<file path="src/rtl/tune_sequencer.sv">
// tune_sequencer: slews the NCO phase increment toward a SPI-supplied target in
// bounded steps, one step per audio sample tick, and owns the 3-bit receiver gain.
// Build option: define TUNE_SEQ_AGC_EN to build the envelope-driven AGC loop; when
// it is undefined, gain is purely manual (cfg_gain loaded on cfg_valid).
`timescale 1ns/1ps
module tune_sequencer #(
    parameter logic [19:0] STEP         = 20'd256,
    parameter int          SETTLE_TICKS = 8,
    parameter logic [7:0]  AGC_HI       = 8'd200,
    parameter logic [7:0]  AGC_LO       = 8'd40,
    parameter int          AGC_HOLD     = 4
) (
    input  logic        CLK,
    input  logic        RSTb,
    input  logic        cfg_valid,
    input  logic [19:0] cfg_phase_inc,
    input  logic [2:0]  cfg_gain,
    input  logic        cfg_agc,
    input  logic        tick,
    input  logic [7:0]  env_level,
    output logic [19:0] phase_inc,
    output logic [2:0]  gain,
    output logic        busy
);

    localparam logic [1:0]  IDLE      = 2'd0;
    localparam logic [1:0]  RAMP      = 2'd1;
    localparam logic [1:0]  SETTLE    = 2'd2;
    localparam logic [19:0] PHASE_RST = 20'h2735;
    localparam logic [2:0]  GAIN_RST  = 3'd5;

    localparam int               SET_W    = (SETTLE_TICKS < 1) ? 1 : $clog2(SETTLE_TICKS + 1);
    localparam logic [SET_W-1:0] SET_INIT = SET_W'(SETTLE_TICKS);

    logic [1:0]       state_q, state_d;
    logic [19:0]      phase_q, phase_d;
    logic [19:0]      target_q, target_d;
    logic [2:0]       gain_q, gain_d;
    logic [SET_W-1:0] settle_q, settle_d;
    logic             busy_q;

`ifdef TUNE_SEQ_AGC_EN
    // Out-of-band counters only need to count to AGC_HOLD-1; reaching the hold
    // count steps the gain and clears the counter in the same tick.
    localparam int                HOLD_W    = (AGC_HOLD < 2) ? 1 : $clog2(AGC_HOLD);
    localparam logic [HOLD_W-1:0] HOLD_LAST = HOLD_W'(AGC_HOLD - 1);

    logic              agc_mode_q, agc_mode_d;
    logic [HOLD_W-1:0] hi_cnt_q, hi_cnt_d;
    logic [HOLD_W-1:0] lo_cnt_q, lo_cnt_d;

    function automatic logic [2:0] gain_step(input logic [2:0] g, input logic up);
        if (up) return (g == 3'd7) ? g : g + 3'd1;
        else    return (g == 3'd0) ? g : g - 3'd1;
    endfunction
`else
    // AGC-only inputs have no consumer in the manual-gain build.
    logic unused_agc_inputs;
    assign unused_agc_inputs = ^{cfg_agc, env_level};
`endif

    // One bounded move toward the target; lands exactly when within STEP, so
    // there is never an overshoot and the comparison never wraps.
    function automatic logic [19:0] ramp_step(input logic [19:0] cur, input logic [19:0] tgt);
        if (tgt >= cur) return ((tgt - cur) <= STEP) ? tgt : cur + STEP;
        else            return ((cur - tgt) <= STEP) ? tgt : cur - STEP;
    endfunction

    // Next-state logic: configuration has priority over a coincident tick.
    always_comb begin
        state_d  = state_q;
        phase_d  = phase_q;
        target_d = target_q;
        gain_d   = gain_q;
        settle_d = settle_q;
`ifdef TUNE_SEQ_AGC_EN
        agc_mode_d = agc_mode_q;
        hi_cnt_d   = hi_cnt_q;
        lo_cnt_d   = lo_cnt_q;
`endif
        if (cfg_valid) begin
            target_d = cfg_phase_inc;
            state_d  = RAMP;
            settle_d = '0;
`ifdef TUNE_SEQ_AGC_EN
            agc_mode_d = cfg_agc;
            hi_cnt_d   = '0;
            lo_cnt_d   = '0;
            if (!cfg_agc) gain_d = cfg_gain;
`else
            gain_d = cfg_gain;
`endif
        end else if (tick) begin
            case (state_q)
                RAMP: begin
                    phase_d = ramp_step(phase_q, target_q);
                    if (phase_d == target_q) begin
                        state_d  = SETTLE;
                        settle_d = SET_INIT;
                    end
                end
                SETTLE: begin
                    if (settle_q <= SET_W'(1)) begin
                        settle_d = '0;
                        state_d  = IDLE;
                    end else begin
                        settle_d = settle_q - SET_W'(1);
                    end
                end
                IDLE: begin
`ifdef TUNE_SEQ_AGC_EN
                    // AGC runs only while idle so gain never moves mid-retune.
                    if (agc_mode_q) begin
                        if (env_level > AGC_HI) begin
                            lo_cnt_d = '0;
                            if (hi_cnt_q == HOLD_LAST) begin
                                hi_cnt_d = '0;
                                gain_d   = gain_step(gain_q, 1'b0);
                            end else begin
                                hi_cnt_d = hi_cnt_q + HOLD_W'(1);
                            end
                        end else if (env_level < AGC_LO) begin
                            hi_cnt_d = '0;
                            if (lo_cnt_q == HOLD_LAST) begin
                                lo_cnt_d = '0;
                                gain_d   = gain_step(gain_q, 1'b1);
                            end else begin
                                lo_cnt_d = lo_cnt_q + HOLD_W'(1);
                            end
                        end else begin
                            hi_cnt_d = '0;
                            lo_cnt_d = '0;
                        end
                    end
`endif
                end
                default: state_d = IDLE;
            endcase
        end
    end

    // State and output registers; busy is a registered decode of the next state.
    always_ff @(posedge CLK) begin
        if (!RSTb) begin
            state_q  <= IDLE;
            phase_q  <= PHASE_RST;
            target_q <= PHASE_RST;
            gain_q   <= GAIN_RST;
            settle_q <= '0;
            busy_q   <= 1'b0;
        end else begin
            state_q  <= state_d;
            phase_q  <= phase_d;
            target_q <= target_d;
            gain_q   <= gain_d;
            settle_q <= settle_d;
            busy_q   <= (state_d != IDLE);
        end
    end

`ifdef TUNE_SEQ_AGC_EN
    // AGC mode flag and out-of-band hold counters.
    always_ff @(posedge CLK) begin
        if (!RSTb) begin
            agc_mode_q <= 1'b0;
            hi_cnt_q   <= '0;
            lo_cnt_q   <= '0;
        end else begin
            agc_mode_q <= agc_mode_d;
            hi_cnt_q   <= hi_cnt_d;
            lo_cnt_q   <= lo_cnt_d;
        end
    end
`endif

    assign phase_inc = phase_q;
    assign gain      = gain_q;
    assign busy      = busy_q;

endmodule
</file>
<file path="config.mk">
export PLATFORM = ihp-sg13g2
export DESIGN_NAME = tune_sequencer
export DESIGN_NICKNAME = d
export VERILOG_FILES = /design/src/rtl/tune_sequencer.sv
export SDC_FILE = /design/constraint.sdc
export NUM_CORES = 1
export LEC_CHECK = 0
export ABC_CLOCK_PERIOD_IN_PS = 2700
export BUFFER_PORTS_ARGS = -buffer_cell sg13g2_buf_2
export CAP_MARGIN = 5
export CELL_PAD_IN_SITES_DETAIL_PLACEMENT = 1
export CELL_PAD_IN_SITES_GLOBAL_PLACEMENT = 2
export CORE_UTILIZATION = 34
export DETAILED_ROUTE_END_ITERATION = 8
export GPL_ROUTABILITY_DRIVEN = 0
export HOLD_SLACK_MARGIN = 0.1
export PLACE_DENSITY_LB_ADDON = 0.05
export SYNTH_ARGS = -nofsm -noshare
export SYNTH_HDL_FRONTEND = slang
export SYNTH_SLANG_ARGS = --single-unit
export TNS_END_PERCENT = 1
</file>
<file path="constraint.sdc">
create_clock -name CLK -period 2.7 [get_ports CLK]
set_input_delay 0.405 -clock CLK [delete_from_list [all_inputs] [get_ports CLK]]
set_output_delay 0.405 -clock CLK [all_outputs]
set_load 0.005 [all_outputs]
</file>
<file path="ihp-sg13g2_excerpts/config.mk">
# Some lines of ihp-sg13g2/config.mk
# The design's config.mk overrides what is set with ?=.
export DONT_USE_CELLS += \
sg13g2_lgcp_1 \
sg13g2_sighold \
sg13g2_slgcp_1 \
sg13g2_dfrbp_2
export MIN_ROUTING_LAYER    ?= Metal2
export MAX_ROUTING_LAYER    ?= Metal5
</file>
<file path="ihp-sg13g2_excerpts/tech.lef">
# Some lines of ihp-sg13g2/lef/sg13g2_tech.lef
LAYER Metal2
  TYPE ROUTING ;
  DIRECTION VERTICAL ;
  PITCH 0.48 ;
  WIDTH 0.20 ;
END Metal2
LAYER Metal3
  TYPE ROUTING ;
  DIRECTION HORIZONTAL ;
  PITCH 0.42 ;
  WIDTH 0.20 ;
END Metal3
LAYER Metal4
  TYPE ROUTING ;
  DIRECTION VERTICAL ;
  PITCH 0.48 ;
  WIDTH 0.20 ;
END Metal4
LAYER Metal5
  TYPE ROUTING ;
  DIRECTION HORIZONTAL ;
  PITCH 0.42 ;
  WIDTH 0.20 ;
END Metal5
# Some lines of ihp-sg13g2/lef/sg13g2_stdcell.lef
SITE CoreSite
  CLASS CORE ;
  SIZE 0.48 BY 3.78 ;
END CoreSite
</file>
<file path="ihp-sg13g2_excerpts/setRC.tcl">
# Some lines of ihp-sg13g2/setRC.tcl
# kohm/um and pF/um, for estimates until the routed wires are extracted.
set_layer_rc -layer Metal2 -resistance 2.53519E-03 -capacitance 1.69121E-04
set_layer_rc -layer Metal3 -resistance 1.54329E-03 -capacitance 1.82832E-04
set_layer_rc -layer Metal4 -resistance 6.31424E-04 -capacitance 1.66454E-04
set_layer_rc -layer Metal5 -resistance 6.84051E-04 -capacitance 8.57431E-05
set_wire_rc -signal -resistance 2.07259E-03 -capacitance 1.73072E-04
set_wire_rc -clock -resistance 2.48603E-03 -capacitance 1.44812E-04
</file>
<file path="ihp-sg13g2_excerpts/cells.lib">
/* Excerpt of the cell library that the flow read, with its values unchanged. Cells: for some kinds
   of gate, the type with the most total area after synthesis (run 1). Some cells of the worst setup
   path after layout (run 1) are included. Delay tables are given for some arcs of that path, cut to
   the rows and columns near its slews and loads. The other tables are samples, cut to their first
   index points. Everything else is left out. */
/* ihp-sg13g2/lib/sg13g2_stdcell_typ_1p20V_25C.lib */
library (sg13g2_stdcell_typ_1p20V_25C) {
  delay_model : table_lookup;
  capacitive_load_unit (1,pf);
  leakage_power_unit : "1pW";
  time_unit : "1ns";
  voltage_unit : "1V";
  nom_temperature : 25;
  nom_voltage : 1.2;
  operating_conditions (sg13g2_stdcell_typ_1p20V_25C) {
    process : 1;
    temperature : 25;
    voltage : 1.2;
  }
  power_lut_template (POWER_7x7ds1) {
    variable_1 : input_transition_time;
    variable_2 : total_output_net_capacitance;
  }
  lu_table_template (TIMING_DELAY_7x7ds1) {
    variable_1 : input_net_transition;
    variable_2 : total_output_net_capacitance;
  }
  power_lut_template (passive_POWER_7x1ds1) {
    variable_1 : input_transition_time;
  }
  cell (sg13g2_a21oi_1) {
    area : 9.072;
    cell_leakage_power : 114.477;
    pin (Y) {
      direction : "output";
      function : "!((A1*A2)+B1)";
      max_capacitance : 0.3;
      timing () {
        related_pin : "A2";
        timing_sense : negative_unate;
        timing_type : combinational;
        cell_rise (TIMING_DELAY_7x7ds1) {
          index_1 ("0.0186, 0.0966, 0.174");
          index_2 ("0.001, 0.0234, 0.039");
          values ( \
            "0.0549455, 0.186451, 0.276798", \
            "0.0831245, 0.219637, 0.310125", \
            "0.100136, 0.247476, 0.338835" \
          );
        }
      }
    }
    pin (A1) {
      direction : "input";
      capacitance : 0.00301392;
    }
    pin (A2) {
      direction : "input";
      capacitance : 0.00304949;
    }
    pin (B1) {
      direction : "input";
      capacitance : 0.00287829;
    }
  }
  cell (sg13g2_and3_1) {
    area : 12.7008;
    pin (X) {
      direction : "output";
      function : "(A*B*C)";
      max_capacitance : 0.3;
      timing () {
        related_pin : "C";
        timing_sense : positive_unate;
        timing_type : combinational;
        cell_fall (TIMING_DELAY_7x7ds1) {
          index_1 ("0.0966, 0.174, 0.3294");
          index_2 ("0.001, 0.0234");
          values ( \
            "0.107598, 0.167", \
            "0.133672, 0.194448", \
            "0.171955, 0.236009" \
          );
        }
      }
    }
    pin (A) {
      direction : "input";
      capacitance : 0.00253572;
    }
    pin (B) {
      direction : "input";
      capacitance : 0.00251441;
    }
    pin (C) {
      direction : "input";
      capacitance : 0.00252248;
    }
  }
  cell (sg13g2_buf_2) {
    area : 9.072;
    pin (X) {
      direction : "output";
      function : "A";
      max_capacitance : 0.6;
      timing () {
        related_pin : "A";
        timing_sense : positive_unate;
        timing_type : combinational;
        cell_fall (TIMING_DELAY_7x7ds1) {
          index_1 ("0.0186, 0.0966, 0.174");
          index_2 ("0.001, 0.0468, 0.078");
          values ( \
            "0.0610477, 0.122568, 0.157706", \
            "0.0973287, 0.160149, 0.195372", \
            "0.121182, 0.185907, 0.221283" \
          );
        }
      }
    }
    pin (A) {
      direction : "input";
      capacitance : 0.00261926;
    }
  }
  cell (sg13g2_dfrbpq_1) {
    area : 48.9888;
    cell_leakage_power : 510.516;
    pin (Q) {
      direction : "output";
      function : "IQ";
      max_capacitance : 0.3;
    }
    pin (CLK) {
      direction : "input";
      capacitance : 0.00276968;
      internal_power () {
        rise_power (passive_POWER_7x1ds1) {
          index_1 ("0.0186, 0.0966, 0.174");
          values ( \
            "0.0110468, 0.0106605, 0.0106869" \
          );
        }
      }
    }
    pin (D) {
      direction : "input";
      capacitance : 0.00141962;
    }
    pin (RESET_B) {
      direction : "input";
      capacitance : 0.00508666;
    }
    ff (IQ,IQN) {
      clear : "RESET_B'";
      clocked_on : "CLK";
      next_state : "D";
    }
  }
  cell (sg13g2_nand2_1) {
    area : 7.2576;
    cell_leakage_power : 81.2456;
    pin (Y) {
      direction : "output";
      function : "!(A*B)";
      max_capacitance : 0.3;
      internal_power () {
        related_pin : "B";
        rise_power (POWER_7x7ds1) {
          index_1 ("0.0186, 0.0966");
          index_2 ("0.001, 0.0234");
          values ( \
            "0.00191815, 0.00206323", \
            "0.00176814, 0.00192937" \
          );
        }
      }
    }
    pin (A) {
      direction : "input";
      capacitance : 0.00288593;
    }
    pin (B) {
      direction : "input";
      capacitance : 0.00297812;
    }
  }
  cell (sg13g2_nand2b_1) {
    area : 9.072;
    pin (Y) {
      direction : "output";
      function : "!(!A_N*B)";
      max_capacitance : 0.3;
      timing () {
        related_pin : "A_N";
        timing_sense : positive_unate;
        timing_type : combinational;
        cell_rise (TIMING_DELAY_7x7ds1) {
          index_1 ("0.174, 0.3294");
          index_2 ("0.001, 0.0234");
          values ( \
            "0.106475, 0.173123", \
            "0.136113, 0.205001" \
          );
        }
      }
    }
    pin (A_N) {
      direction : "input";
      capacitance : 0.00224218;
    }
    pin (B) {
      direction : "input";
      capacitance : 0.00302537;
    }
  }
  cell (sg13g2_nor2_1) {
    area : 7.2576;
    cell_leakage_power : 82.9235;
    pin (Y) {
      direction : "output";
      function : "!(A+B)";
      max_capacitance : 0.3;
    }
    pin (A) {
      direction : "input";
      capacitance : 0.00304068;
    }
    pin (B) {
      direction : "input";
      capacitance : 0.00291906;
    }
  }
  cell (sg13g2_o21ai_1) {
    area : 9.072;
    cell_leakage_power : 126.64;
    pin (Y) {
      direction : "output";
      function : "!((A1+A2)*B1)";
      max_capacitance : 0.3;
      timing () {
        related_pin : "A1";
        timing_sense : negative_unate;
        timing_type : combinational;
        cell_rise (TIMING_DELAY_7x7ds1) {
          index_1 ("0.0966, 0.174, 0.3294");
          index_2 ("0.001, 0.0234, 0.039");
          values ( \
            "0.0953483, 0.256032, 0.363672", \
            "0.113884, 0.283765, 0.391799", \
            "0.14018, 0.334521, 0.447091" \
          );
        }
      }
    }
    pin (A1) {
      direction : "input";
      capacitance : 0.00337155;
    }
    pin (A2) {
      direction : "input";
      capacitance : 0.0033406;
    }
    pin (B1) {
      direction : "input";
      capacitance : 0.00320963;
    }
  }
}
</file>
* The excerpt's cells in the synthesized netlist (run 1)
** Cells by type
- dfrbpq_1 :: number 50, area of all instances 2449.4 um^2
- nand2_1 :: number 109, area of all instances 791.1 um^2
- o21ai_1 :: number 82, area of all instances 743.9 um^2
- a21oi_1 :: number 74, area of all instances 671.3 um^2
- nor2_1 :: number 61, area of all instances 442.7 um^2
- nand2b_1 :: number 35, area of all instances 317.5 um^2
- buf_2 :: number 16, area of all instances 145.2 um^2
- and3_1 :: number 11, area of all instances 139.7 um^2
- types not in the excerpt (27) :: number 380, area of all instances 4121.6 um^2
- total :: number 818, area of all instances 9822.4 um^2

* Slew, load and delay along the final worst setup path (run 1)
With extracted wires. A load is pins plus wire; the timer also models wire resistance, so a delay can differ from the table's value at that load.
** Launch
- Path type :: register to register
- Clock arrival at the launching flip-flop :: 0.1801 ns
** Arcs
- dfrbpq_1 :: arc CLK to Q, edge in and out rise to fall, input wire delay 0.0000 ns, slew at the input 0.0352 ns, load capacitance 0.0096 pF, cell delay 0.1832 ns, arrival at the output 0.3633 ns
- buf_2 :: arc A to X, edge in and out fall to fall, input wire delay 0.0001 ns, slew at the input 0.0380 ns, load capacitance 0.0416 pF, cell delay 0.1243 ns, arrival at the output 0.4877 ns
- nand2b_1 :: arc A_N to Y, edge in and out fall to fall, input wire delay 0.0008 ns, slew at the input 0.0762 ns, load capacitance 0.0222 pF, cell delay 0.1774 ns, arrival at the output 0.6658 ns
- o21ai_1 :: arc A1 to Y, edge in and out fall to rise, input wire delay 0.0001 ns, slew at the input 0.1400 ns, load capacitance 0.0096 pF, cell delay 0.1690 ns, arrival at the output 0.8348 ns
- a21oi_1 :: arc A2 to Y, edge in and out rise to fall, input wire delay 0.0001 ns, slew at the input 0.1327 ns, load capacitance 0.0063 pF, cell delay 0.1071 ns, arrival at the output 0.9421 ns
- a21oi_1 :: arc A2 to Y, edge in and out fall to rise, input wire delay 0.0001 ns, slew at the input 0.0697 ns, load capacitance 0.0126 pF, cell delay 0.1429 ns, arrival at the output 1.0850 ns
- buf_1 :: arc A to X, edge in and out rise to rise, input wire delay 0.0003 ns, slew at the input 0.1290 ns, load capacitance 0.0132 pF, cell delay 0.1280 ns, arrival at the output 1.2132 ns
- nor4_1 :: arc B to Y, edge in and out rise to fall, input wire delay 0.0001 ns, slew at the input 0.0641 ns, load capacitance 0.0041 pF, cell delay 0.0579 ns, arrival at the output 1.2712 ns
- o21ai_1 :: arc A2 to Y, edge in and out fall to rise, input wire delay 0.0000 ns, slew at the input 0.0617 ns, load capacitance 0.0055 pF, cell delay 0.1070 ns, arrival at the output 1.3782 ns
- nand4_1 :: arc B to Y, edge in and out rise to fall, input wire delay 0.0000 ns, slew at the input 0.0929 ns, load capacitance 0.0126 pF, cell delay 0.1914 ns, arrival at the output 1.5696 ns
- nand4_1 :: arc C to Y, edge in and out fall to rise, input wire delay 0.0003 ns, slew at the input 0.1711 ns, load capacitance 0.0058 pF, cell delay 0.1023 ns, arrival at the output 1.6722 ns
- buf_4 :: arc A to X, edge in and out rise to rise, input wire delay 0.0001 ns, slew at the input 0.0729 ns, load capacitance 0.0362 pF, cell delay 0.1284 ns, arrival at the output 1.8006 ns
- buf_1 :: arc A to X, edge in and out rise to rise, input wire delay 0.0012 ns, slew at the input 0.0524 ns, load capacitance 0.0177 pF, cell delay 0.1131 ns, arrival at the output 1.9149 ns
- nand4_1 :: arc A to Y, edge in and out rise to fall, input wire delay 0.0002 ns, slew at the input 0.0800 ns, load capacitance 0.0090 pF, cell delay 0.1437 ns, arrival at the output 2.0589 ns
- and3_1 :: arc C to X, edge in and out fall to fall, input wire delay 0.0001 ns, slew at the input 0.1423 ns, load capacitance 0.0123 pF, cell delay 0.1534 ns, arrival at the output 2.2123 ns
- a221oi_1 :: arc A2 to Y, edge in and out fall to rise, input wire delay 0.0002 ns, slew at the input 0.0507 ns, load capacitance 0.0102 pF, cell delay 0.2130 ns, arrival at the output 2.4256 ns
- nand2b_1 :: arc A_N to Y, edge in and out rise to rise, input wire delay 0.0001 ns, slew at the input 0.1897 ns, load capacitance 0.0107 pF, cell delay 0.1383 ns, arrival at the output 2.5640 ns
- nand3_1 :: arc C to Y, edge in and out rise to fall, input wire delay 0.0001 ns, slew at the input 0.0584 ns, load capacitance 0.0081 pF, cell delay 0.1143 ns, arrival at the output 2.6784 ns
- buf_1 :: arc A to X, edge in and out fall to fall, input wire delay 0.0001 ns, slew at the input 0.0964 ns, load capacitance 0.0068 pF, cell delay 0.1002 ns, arrival at the output 2.7786 ns
- a21oi_2 :: arc A1 to Y, edge in and out fall to rise, input wire delay 0.0001 ns, slew at the input 0.0324 ns, load capacitance 0.0036 pF, cell delay 0.0548 ns, arrival at the output 2.8335 ns
** End of the path
- Data arrival time :: 2.8335 ns
- Data required time :: 2.7512 ns
- Setup slack :: -0.0823 ns

==> run_results.csv, run 1 <==
group,metric,value,unit
outcome,outcome,"finished with violations",
synth,syn_inst,818,
sta,hold_slack,312,ps
worst_setup_path,path_class,"register to register",
floorplanning,dieArea,42000,um^2
worst_setup_path,path_max_fanout,7,
worst_setup_path,max_stage_delay,210,ps
synth,synth-main-ff-cell,"dfrbpq_1",
sta,rsz0062_at_grt,"true",
grt,grtUsageTotal,9.91,%
sta,setup_ws,-82.3,ps
cts,cts_tree,"done",
synth,synth_top_area_share,24.9,%
worst_setup_path,reg2reg_to,"settle_q[3]",
worst_setup_path,arrival,2830,ps
finish,diodes,0,
synth,synth_largest_area_cell,"dfrbpq_1",
sta,min_period,2780,ps
cts,cts_max_path_buffers,2,
worst_hold_path,min_from,"gain[1]",
synth,yosys-top-cells-area,"dfrbpq_1 (25%), nand2_1 (8.1%), o21ai_1 (7.6%), a21oi_1 (6.8%), nor2_1 (4.5%)",
sta,finalHoldViolCount,0,
finish,syn2layout_area_growth,27.8,%
drt,metal2_length,15.5,mm
grt,globalRoute.totalOverflow,0,
worst_hold_path,worst_hold_path_type,"register to register",
outcome,violations,"negative setup slack",
drt,drc,0,
drt,routed_wl,31.2,mm
cts,cts-root-buf,"buf_8",
synth,ys_ff_latch,50,
synth,ys_types,35,
worst_setup_path,worstPathCellList,"buf_2 > nand2b_1 > o21ai_1 > a21oi_1 > a21oi_1 > buf_1 > nor4_1 > o21ai_1 > nand4_1 > nand4_1 > buf_4 > buf_1 > nand4_1 > and3_1 > a221oi_1 > nand2b_1 > nand3_1 > buf_1 > a21oi_2",
drt,wl_metal4,1.21,mm
sta,fin_crit_sh,103,%
floorplanning,die_h,205,um
sta,worst_slew_pin_slew,616,ps
worst_setup_path,r2r_slack,-80,ps
grt,grt_pass1_wl,48.3,mm
cts,h-tree-depth,3,
worst_hold_path,hold-path-endpoint,"gain[1]",
placement,port_buffers,50,
job,maxCapViolCount,0,
synth,syn_area,9820,um^2
floorplanning,ioPinCount,60,
placement,dp_hpwl,25.9,mm
worst_setup_path,worstPathRequired,2750,ps
placement,dp_cells,1093,
drt,drtIter0Drc,382,
worst_hold_path,min_path_cells,2,
synth,ys_seq_area_share,24.9,%
worst_setup_path,cp-start-kind,"register",
floorplanning,num_tap_cells,0,
power_and_ir_drop,peakVddDrop,2710,uV
cts,cts_hold_buffers,0,
drt,vias,6901,
grt,antenna_found_initial,0,
finish,nets,1171,
grt,grt_max_degree,9,
power_and_ir_drop,power_density,186,nW/um^2
sta,fmax,359,MHz
drt,metal3_length,14.5,mm
sta,fanout_violations,0,
drt,drtAntennaViolNets,0,
worst_setup_path,worstSetupEndpointType,"register",
cts,cts_buffers,9,
synth,ys_warn_count,1,
sta,slew_viol_final,0,
grt,grt_pass1_vias,7226,
synth,syn_avg_cell_area,12.0,um^2
floorplanning,die_w,205,um
floorplanning,std_cell_rows,44,
worst_setup_path,slowest_stage,"a221oi_1",
sta,setup_viol,6,
drt,post_drt_wl_per_cell,27.4,um
worst_setup_path,r2r-start,"phase_inc[12]",
cts,cts_sinks,50,
worst_setup_path,reg2reg_depth,19,
cts,path_clk_slew,40,ps
cts,worstSkewPairLatency,180,ps
finish,final_common_cell,"buf_1",
power_and_ir_drop,p_leak,908,nW
sta,slew_headroom,75.4,%
floorplanning,coreArea,28200,um^2
drt,drtPass1Iterations,5,
drt,via_per_inst,6.06,
sta,skew,4.17,ps
finish,instances_no_fill,1139,
floorplanning,initial_core_util,34.9,%
finish,final_cell_mix,"buf_1 (225), nand2_1 (108), buf_2 (93), o21ai_1 (82), a21oi_1 (67)",
finish,drive_above_1_share,13.6,%
## synthesized netlist by cell type (4+ instances only)
| library cell | n |
|---|---|
| a21o_1 | 14 |
| mux2_1 | 10 |
| and2_1 | 21 |
| buf_2 | 16 |
| a22oi_1 | 19 |
| inv_1 | 25 |
| nor3_1 | 35 |
| nand2b_1 | 35 |
| a221oi_1 | 27 |
| xnor2_1 | 19 |
| buf_4 | 7 |
| or4_1 | 4 |
| nand4_1 | 18 |
| xor2_1 | 15 |
| and3_1 | 11 |
| a21oi_1 | 74 |
| nor2_1 | 61 |
| nand3_1 | 38 |
| nand2_1 | 109 |
| buf_8 | 4 |
| and4_1 | 8 |
| nor2b_1 | 32 |
| o21ai_1 | 82 |
| nor4_1 | 10 |
| dfrbpq_1 | 50 |
| or2_1 | 12 |
| buf_1 | 43 |
| or3_1 | 6 |
## state kept, by name (all words and copies together), names as in the netlist
register	count
busy	1
gain	3
phase_inc	20
settle_q	4
state_q	2
target_q	20
## worst max path at each step
stage / from / endpoint / slack, ps / depth (start not counted)
final: phase_inc[12] / settle_q[3] / -80 / 19
after detailed placement: target_q[3] / settle_q[0] / -220 / 20
after global placement: target_q[3] / settle_q[1] / -90 / 20
after floorplan: target_q[3] / settle_q[1] / 170 / 17
after global routing: phase_inc[4] / settle_q[0] / -300 / 19
after CTS: phase_inc[4] / settle_q[0] / -50 / 20
## metrics by stage
step | area [um^2] | TNS [ps] | setup slack [ps] | power [mW] | util, %
floorplan | 10200 | 0 | 170 | 1.52 | -
global placement | 11900 | -342 | -93.4 | 1.77 | 42.1
detailed placement | 11900 | -1800 | -216 | 1.80 | 42.1
CTS | 12400 | -151 | -48.8 | 2.32 | 44.2
global route | 12600 | -3070 | -304 | 2.46 | 44.5
finish | 12600 | -389 | -82.3 | 2.33 | 44.5
## layer usage
metal   share of wire (%)  vias up  global-route usage (%)
Metal1                  -     3502                       -
Metal2                 50     3202                    23.9
Metal3                 46      197                    16.4
Metal4                3.9        0                   0.106
Metal5                  0        -                       0
## layout make-up
cell class	instances	area, um^2
Sequential cell	50	2470
Tie cell	50	363
Clock inverter	6	32.7
Timing Repair Buffer	327	2650
Fill cell	2231	15600
Clock buffer	9	212
Multi-Input combinational cell	672	6690
Inverter	25	136
## power breakdown
| part | internal [mW] | switching [mW] |
|---|---|---|
| logic | 0.361 | 0.475 |
| clock network | 0.252 | 0.208 |
| registers | 1.01 | 0.0223 |
## cells by family after synthesis
group | count (synthesis) | share of synthesized area [%]
XOR/XNOR | 34 | 5.02
other | 1 | 0.0739
multiplexers | 11 | 2.24
buffers and inverters | 95 | 8.04
flip-flops | 50 | 24.9
AO/OA/AOI/OAI | 216 | 22.3
AND/OR/NAND/NOR | 411 | 37.4
## repair_timing
action,4_1_cts,5_1_grt
gates resized for setup,34,21
endpoints found under the setup margin,22,24
setup buffers,27,4
endpoints found under the hold margin,0,0
pin swaps,44,19
## critical path: cells and delay by family (launching register included)
kind / cells / cell delay [ps]
simple gates: 8 / 1070
compound gates: 6 / 790
flops: 1 / 180
buf+inv: 5 / 590
Power figures use the tool's default switching activity.
==> inputs of run 2 (changes only) <==
- ABC_CLOCK_PERIOD_IN_PS: 2700 -> 2400
- PLACE_DENSITY_LB_ADDON: 0.05 -> 0.1
- clock period: 2.7 -> 2.4 ns (I/O delays scaled with it)
==> run 2 against run 1 <==
  * The run still ends with negative setup slack unresolved
  * Fmax rose by 1.5%
  * Cell count up 7.6%
  * Register-to-register slack worse by 260 ps
  * Non-clock buffer count up 86
  * Sequential share of layout area down 1.0 points
  * Final area rose by 5.9%
  * Setup slack worse by 260 ps
  * Total power rose by 16%
  * Via count is 6.0% higher
  * Clock skew grew 7.4 ps
  * Die area stayed put
  * Worst hold slack better by 4.8 ps
  * Critical path type unchanged
  * Critical endpoint is now settle_q[1]
==> run_results.csv, run 2 (same netlist as run 1, synthesis figures left out) <==
group,metric,value,unit
power_and_ir_drop,switching_share,30.9,%
worst_hold_path,worst_hold_path_type,"register to register",
finish,diodes,0,
power_and_ir_drop,p_leak,848,nW
cts,worstSkewPairLatency,190,ps
grt,grtUsageTotal,10.3,%
grt,grt_use_metal3,16.8,%
cts,path_clk_slew,30,ps
floorplanning,initial_core_util,34.9,%
cts,cts_sinks,50,
sta,fin_crit_sh,114,%
sta,worst_slew_pin_slew,501,ps
power_and_ir_drop,seqPwrFrac,42.7,%
drt,wl_metal4,1.31,mm
sta,slew_viol_final,0,
worst_setup_path,worstSetupEndpointType,"register",
placement,dp_hpwl,27.3,mm
sta,finalHoldViolCount,0,
floorplanning,die_w,205,um
grt,grt_pass1_wl,50.2,mm
floorplanning,std_cell_rows,44,
power_and_ir_drop,peakVddDrop,6960,uV
grt,grt.busiest_layer,"Metal2",
floorplanning,coreArea,28200,um^2
drt,metal3_length,14.7,mm
power_and_ir_drop,switching_power,0.839,mW
drt,via_per_inst,5.97,
cts,cts_buffers,9,
power_and_ir_drop,power_density,204,nW/um^2
sta,skew,11.5,ps
placement,dpl-instance-area,12500,um^2
placement,port_buffers,50,
worst_setup_path,slowest_stage,"a221oi_1",
sta,setup_ws,-341,ps
grt,grt_max_degree,9,
finish,final_common_cell,"buf_1",
finish,syn2layout_area_growth,35.3,%
worst_setup_path,worstPathCellList,"nor2b_2 > buf_2 > or2_1 > a221oi_1 > buf_1 > o21ai_1 > a221oi_1 > xnor2_1 > nor3_2 > nand3_1 > buf_4 > nand4_1 > buf_1 > and4_1 > a221oi_1 > nand2b_2 > nand3_1 > and4_1",
drt,vias,7313,
worst_setup_path,path_max_fanout,6,
cts,h-tree-depth,3,
grt,antenna_found_initial,0,
drt,post_drt_wl_per_cell,26.7,um
sta,fmax,365,MHz
worst_setup_path,crit_path_end,"settle_q[1]",
grt,grt_pass1_vias,7562,
worst_setup_path,cp-start-kind,"register",
job,maxCapViolCount,0,
worst_setup_path,reg2reg_depth,18,
worst_setup_path,r2r_slack,-340,ps
floorplanning,ioPinCount,60,
drt,drtIter0Drc,396,
drt,routed_wl,32.8,mm
sta,min_period,2740,ps
finish,drive_above_1_share,14.9,%
sta,setup_viol,26,
cts,cts_tree,"done",
worst_setup_path,critPathMostFrequentCell,"a221oi_1",
power_and_ir_drop,pwr-share-comb,37.7,%
worst_setup_path,reg2reg_to,"settle_q[1]",
worst_setup_path,crit_path_start,"phase_inc[2]",
finish,fin_area,13300,um^2
sta,slew_headroom,80.0,%
drt,drtPass1Iterations,5,
finish,multiInputGateArea,6760,um^2
finish,fin_util,47.2,%
grt,use_metal4,0.212,%
grt,globalRoute.totalOverflow,0,
cts,cts-root-buf,"buf_8",
sta,fanout_violations,0,
drt,drc,0,
floorplanning,num_tap_cells,0,
outcome,outcome,"finished with violations",
worst_setup_path,path_class,"register to register",
power_and_ir_drop,clock_power_share,19.6,%
drt,drtAntennaViolNets,0,
grt,grt_use_metal2,25.2,%
worst_setup_path,max_stage_delay,240,ps
finish,final_cell_mix,"buf_1 (300), nand2_1 (107), buf_2 (104), o21ai_1 (82), a21oi_1 (67)",
floorplanning,dieArea,42000,um^2
finish,nets,1257,
worst_setup_path,r2r-start,"phase_inc[2]",
worst_setup_path,worstPathRequired,2470,ps
finish,regArea,2480,um^2
drt,metal2_length,16.7,mm
finish,fill_cells,2263,
outcome,violations,"negative setup slack",
worst_setup_path,arrival,2810,ps
power_and_ir_drop,p_int,1.87,mW
cts,cts_max_path_buffers,2,
sta,rsz0062_at_grt,"true",
floorplanning,die_h,205,um
[run 2: metrics by stage]
step | instances | total power, mW | hold WS (ps) | setup slack (ps) | setup TNS (ps)
6_report | 1225 | 2.71 | 316 | -341 | -5300
2_1_floorplan | 867 | 1.71 | 283 | -9.31 | -18.1
5_1_grt | 1225 | 2.85 | 309 | -545 | -10630
4_1_cts | 1207 | 2.66 | 318 | -341 | -5570
3_3_place_gp | 1171 | 2.04 | 295 | -312 | -3690
3_5_place_dp | 1171 | 2.09 | 309 | -443 | -6730
[run 2: cell type report]
type	instances	area share (%)
sequential	50	18.6
clock buffer	9	1.60
multi-input combinational	672	50.9
inverter	25	1.02
tie	50	2.73
timing repair buffer	413	24.9
clock inverter	6	0.246
[run 2: routing by layer]
metal	vias to the layer above	part of all wire, %
Metal1	3678	-
Metal2	3394	51
Metal3	241	45
Metal4	0	4.0
Metal5	-	0
[run 2: power groups by stage]
stage,sequential (mW),combinational (mW),clock (mW)
final,1.16,1.02,0.531
after global routing,1.16,1.11,0.574
after CTS,1.16,0.961,0.539
after floorplan,1.15,0.556,0
after global placement,1.16,0.880,0
after detailed placement,1.17,0.919,0
[run 2: worst max-delay path: cells and delay by family, from the launching register on]
kind	cells	cell delay (ps)
simple gates	9	1070
compound gates	4	740
buf+inv	4	440
flops	1	200
xor+xnor	1	170
[run 2: how the worst min path moves through the flow]
stage | start | endpoint | slack (ps) | depth (start not counted)
floorplan | settle_q[3] | settle_q[3] | 280 | 2
finish | settle_q[3] | settle_q[3] | 320 | 2
global route | cfg_phase_inc[11] | target_q[11] | 310 | 3
global placement | gain[1] | gain[1] | 290 | 2
detailed placement | settle_q[3] | settle_q[3] | 310 | 2
CTS | settle_q[3] | settle_q[3] | 320 | 2
[run 2: what timing repair did]
action | in CTS | in global routing
hold buffers | 0 | 0
gates resized for setup | 25 | 44
pin swaps | 26 | 55
endpoints found under the setup margin | 27 | 27
setup buffers | 21 | 20
==> inputs of run 3 (changes only) <==
- CORE_ASPECT_RATIO: not set -> 0.5
- GPL_TIMING_DRIVEN: not set -> 0
==> run 3 against run 2 <==
  * The run still ends with negative setup slack unresolved
  * Fmax shrank 8.2%
  * Worst hold slack lost 7.2 ps
  * Total power rose by 3.7%
  * Via count down 6.4%
  * Flip-flop and latch count stayed put
  * Non-clock buffer count fell by 101
  * First-iteration DRC count up 14%
  * Setup slack worse by 240 ps
  * Clock power up 5.5%
  * Final area down 1.7%
  * Wire length up 5.3%
  * Combinational power rose by 7%
  * Critical path type unchanged
  * Largest cell class unchanged
  * Highest routed layer unchanged
==> run_results.csv, run 3 (same netlist as run 1, synthesis figures left out) <==
group,metric,value,unit
grt,globalRoute.totalOverflow,0,
grt,grtUsageTotal,10.5,%
floorplanning,dieArea,42700,um^2
job,maxCapViolCount,0,
sta,finalHoldViolCount,0,
drt,via_per_inst,6.09,
finish,fin_util,46.4,%
sta,fin_crit_sh,124,%
finish,fill_cells,2164,
floorplanning,ioPinCount,60,
worst_setup_path,worstSetupEndpointType,"register",
finish,final_cell_mix,"buf_1 (186), nand2_1 (104), buf_2 (85), o21ai_1 (82), a21oi_1 (60)",
worst_setup_path,max_stage_delay,230,ps
drt,drtPass1Iterations,5,
worst_setup_path,critPathMostFrequentCell,"buf_1",
drt,top_layer_used,"Metal4",
drt,drc,0,
drt,drtAntennaViolNets,0,
floorplanning,num_tap_cells,0,
drt,vias,6847,
worst_setup_path,path_delay_family,"simple AND/OR/NAND/NOR gates",
sta,skew,13.8,ps
grt,antenna_found_initial,0,
outcome,outcome,"finished with violations",
finish,final_common_cell,"buf_1",
power_and_ir_drop,power_density,215,nW/um^2
sta,setup_viol,27,
placement,port_buffers,48,
worst_setup_path,worstPathCellList,"buf_8 > xor2_1 > buf_2 > nor2_2 > a22oi_1 > buf_1 > buf_1 > and2_1 > o21ai_1 > mux2_1 > a221oi_1 > nand4_1 > buf_4 > and2_2 > buf_1 > buf_1 > a221oi_1 > and4_1 > and4_2 > nand3_1 > a21oi_1",
floorplanning,die_h,155,um
finish,nets,1156,
sta,slew_viol_final,0,
cts,cts-root-buf,"buf_8",
drt,metal3_length,17.5,mm
worst_setup_path,path_class,"register to register",
grt,grt_pass1_vias,7239,
worst_setup_path,worstPathRequired,2450,ps
cts,path_clk_slew,30,ps
sta,min_period,2980,ps
sta,rsz0062_at_grt,"true",
sta,slew_headroom,68.0,%
worst_setup_path,path_max_fanout,6,
finish,drive_above_1_share,19.5,%
sta,fmax,335,MHz
cts,cts_sinks,50,
sta,tns,-8300,ps
floorplanning,coreArea,28100,um^2
power_and_ir_drop,p_leak,891,nW
sta,setup_ws,-584,ps
finish,instances_no_fill,1124,
drt,wl_metal4,716,um
floorplanning,initial_core_util,34.9,%
cts,worstSkewPairLatency,190,ps
placement,dp_cells,952,
sta,fanout_violations,0,
cts,h-tree-depth,3,
worst_setup_path,slowest_stage,"dfrbpq_2",
worst_setup_path,arrival,3030,ps
drt,post_drt_wl_per_cell,30.7,um
cts,cts_buffers,9,
grt,grt_max_degree,9,
grt,grt_pass1_wl,51.4,mm
sta,worst_slew_pin_slew,803,ps
drt,drtIter0Drc,452,
outcome,violations,"negative setup slack",
finish,syn2layout_area_growth,33.0,%
floorplanning,std_cell_rows,31,
placement,dp_hpwl,25.7,mm
power_and_ir_drop,peakVddDrop,2560,uV
cts,cts_max_path_buffers,2,
finish,diodes,0,
drt,routed_wl,34.5,mm
cts,cts_tree,"done",
worst_setup_path,crit_buf_inv,7,
worst_hold_path,worst_hold_path_type,"register to register",
worst_setup_path,cp-start-kind,"register",
floorplanning,die_w,275,um
drt,metal2_length,16.3,mm
==> run 3: cell types whose count changed in the layout (fill, tap and decap cells not counted), sizes merged <==
cell,delta
buf,-101
==> run 3: final cells by class <==
class,instances,area [um^2],share of cell area [%]
multi-input cells,672,6830,52.3
clock inverters,6,32.7,0.250
inverters,25,138,1.06
tie cells,50,363,2.78
clock buffers,9,212,1.63
flip-flops and latches,50,2490,19.0
repair buffers,258,2360,18.0
plain buffers,54,642,4.92
==> run 3: path summary, 6_finish.rpt <==
check / startpoint / to / slack (ps) / cells after the start
max: target_q[12] / settle_q[3] / -580 / 21
min: gain[1] / gain[1] / 310 / 2
max reg2reg: target_q[12] / settle_q[3] / -580 / 21
min reg2reg: gain[1] / gain[1] / 310 / 2
==> run 3: repair_timing <==
item                                   in CTS  in global routing
pin swaps                                  70                 58
setup buffers                             136                 40
resized for setup                         109                 38
endpoints found under the hold margin       0                  0
setup endpoints to repair                  27                 27
hold buffers                                0                  0
==> run 3: layer usage <==
metal   GRT usage [%]  vias to the layer above
Metal3           19.0                      134
Metal4         0.0311                        0
Metal2           23.4                     3233
Metal1              -                     3480
Metal5              0                        -
==> run 3: worst reg2reg max path, stage by stage, from the launching register on <==
cell and delay, ps:
dfrbpq_2 230, buf_8 100, xor2_1 150, buf_2 130, nor2_2 50, a22oi_1 150
buf_1 130, buf_1 70, and2_1 90, o21ai_1 90, mux2_1 160, a221oi_1 170
nand4_1 130, buf_4 120, and2_2 110, buf_1 80, buf_1 80, a221oi_1 140
and4_1 200, and4_2 220, nand3_1 170, a21oi_1 110
==> run 3: power by group <==
group	total (mW)	internal (mW)	switching [mW]
combinational	1.09	0.490	0.598
clock	0.560	0.285	0.274
sequential	1.16	1.14	0.0268
==> run 3: through the flow <==
step / worst slack (ps) / total power [mW] / hold slack [ps] / cell area, um^2
after detailed placement: -1090 / 1.97 / 307 / 10900
after floorplan: -9.31 / 1.71 / 283 / 10200
after global routing: -752 / 2.95 / 335 / 13100
after CTS: -469 / 2.70 / 318 / 12600
after global placement: -707 / 1.93 / 298 / 10700
final: -584 / 2.81 / 309 / 13100
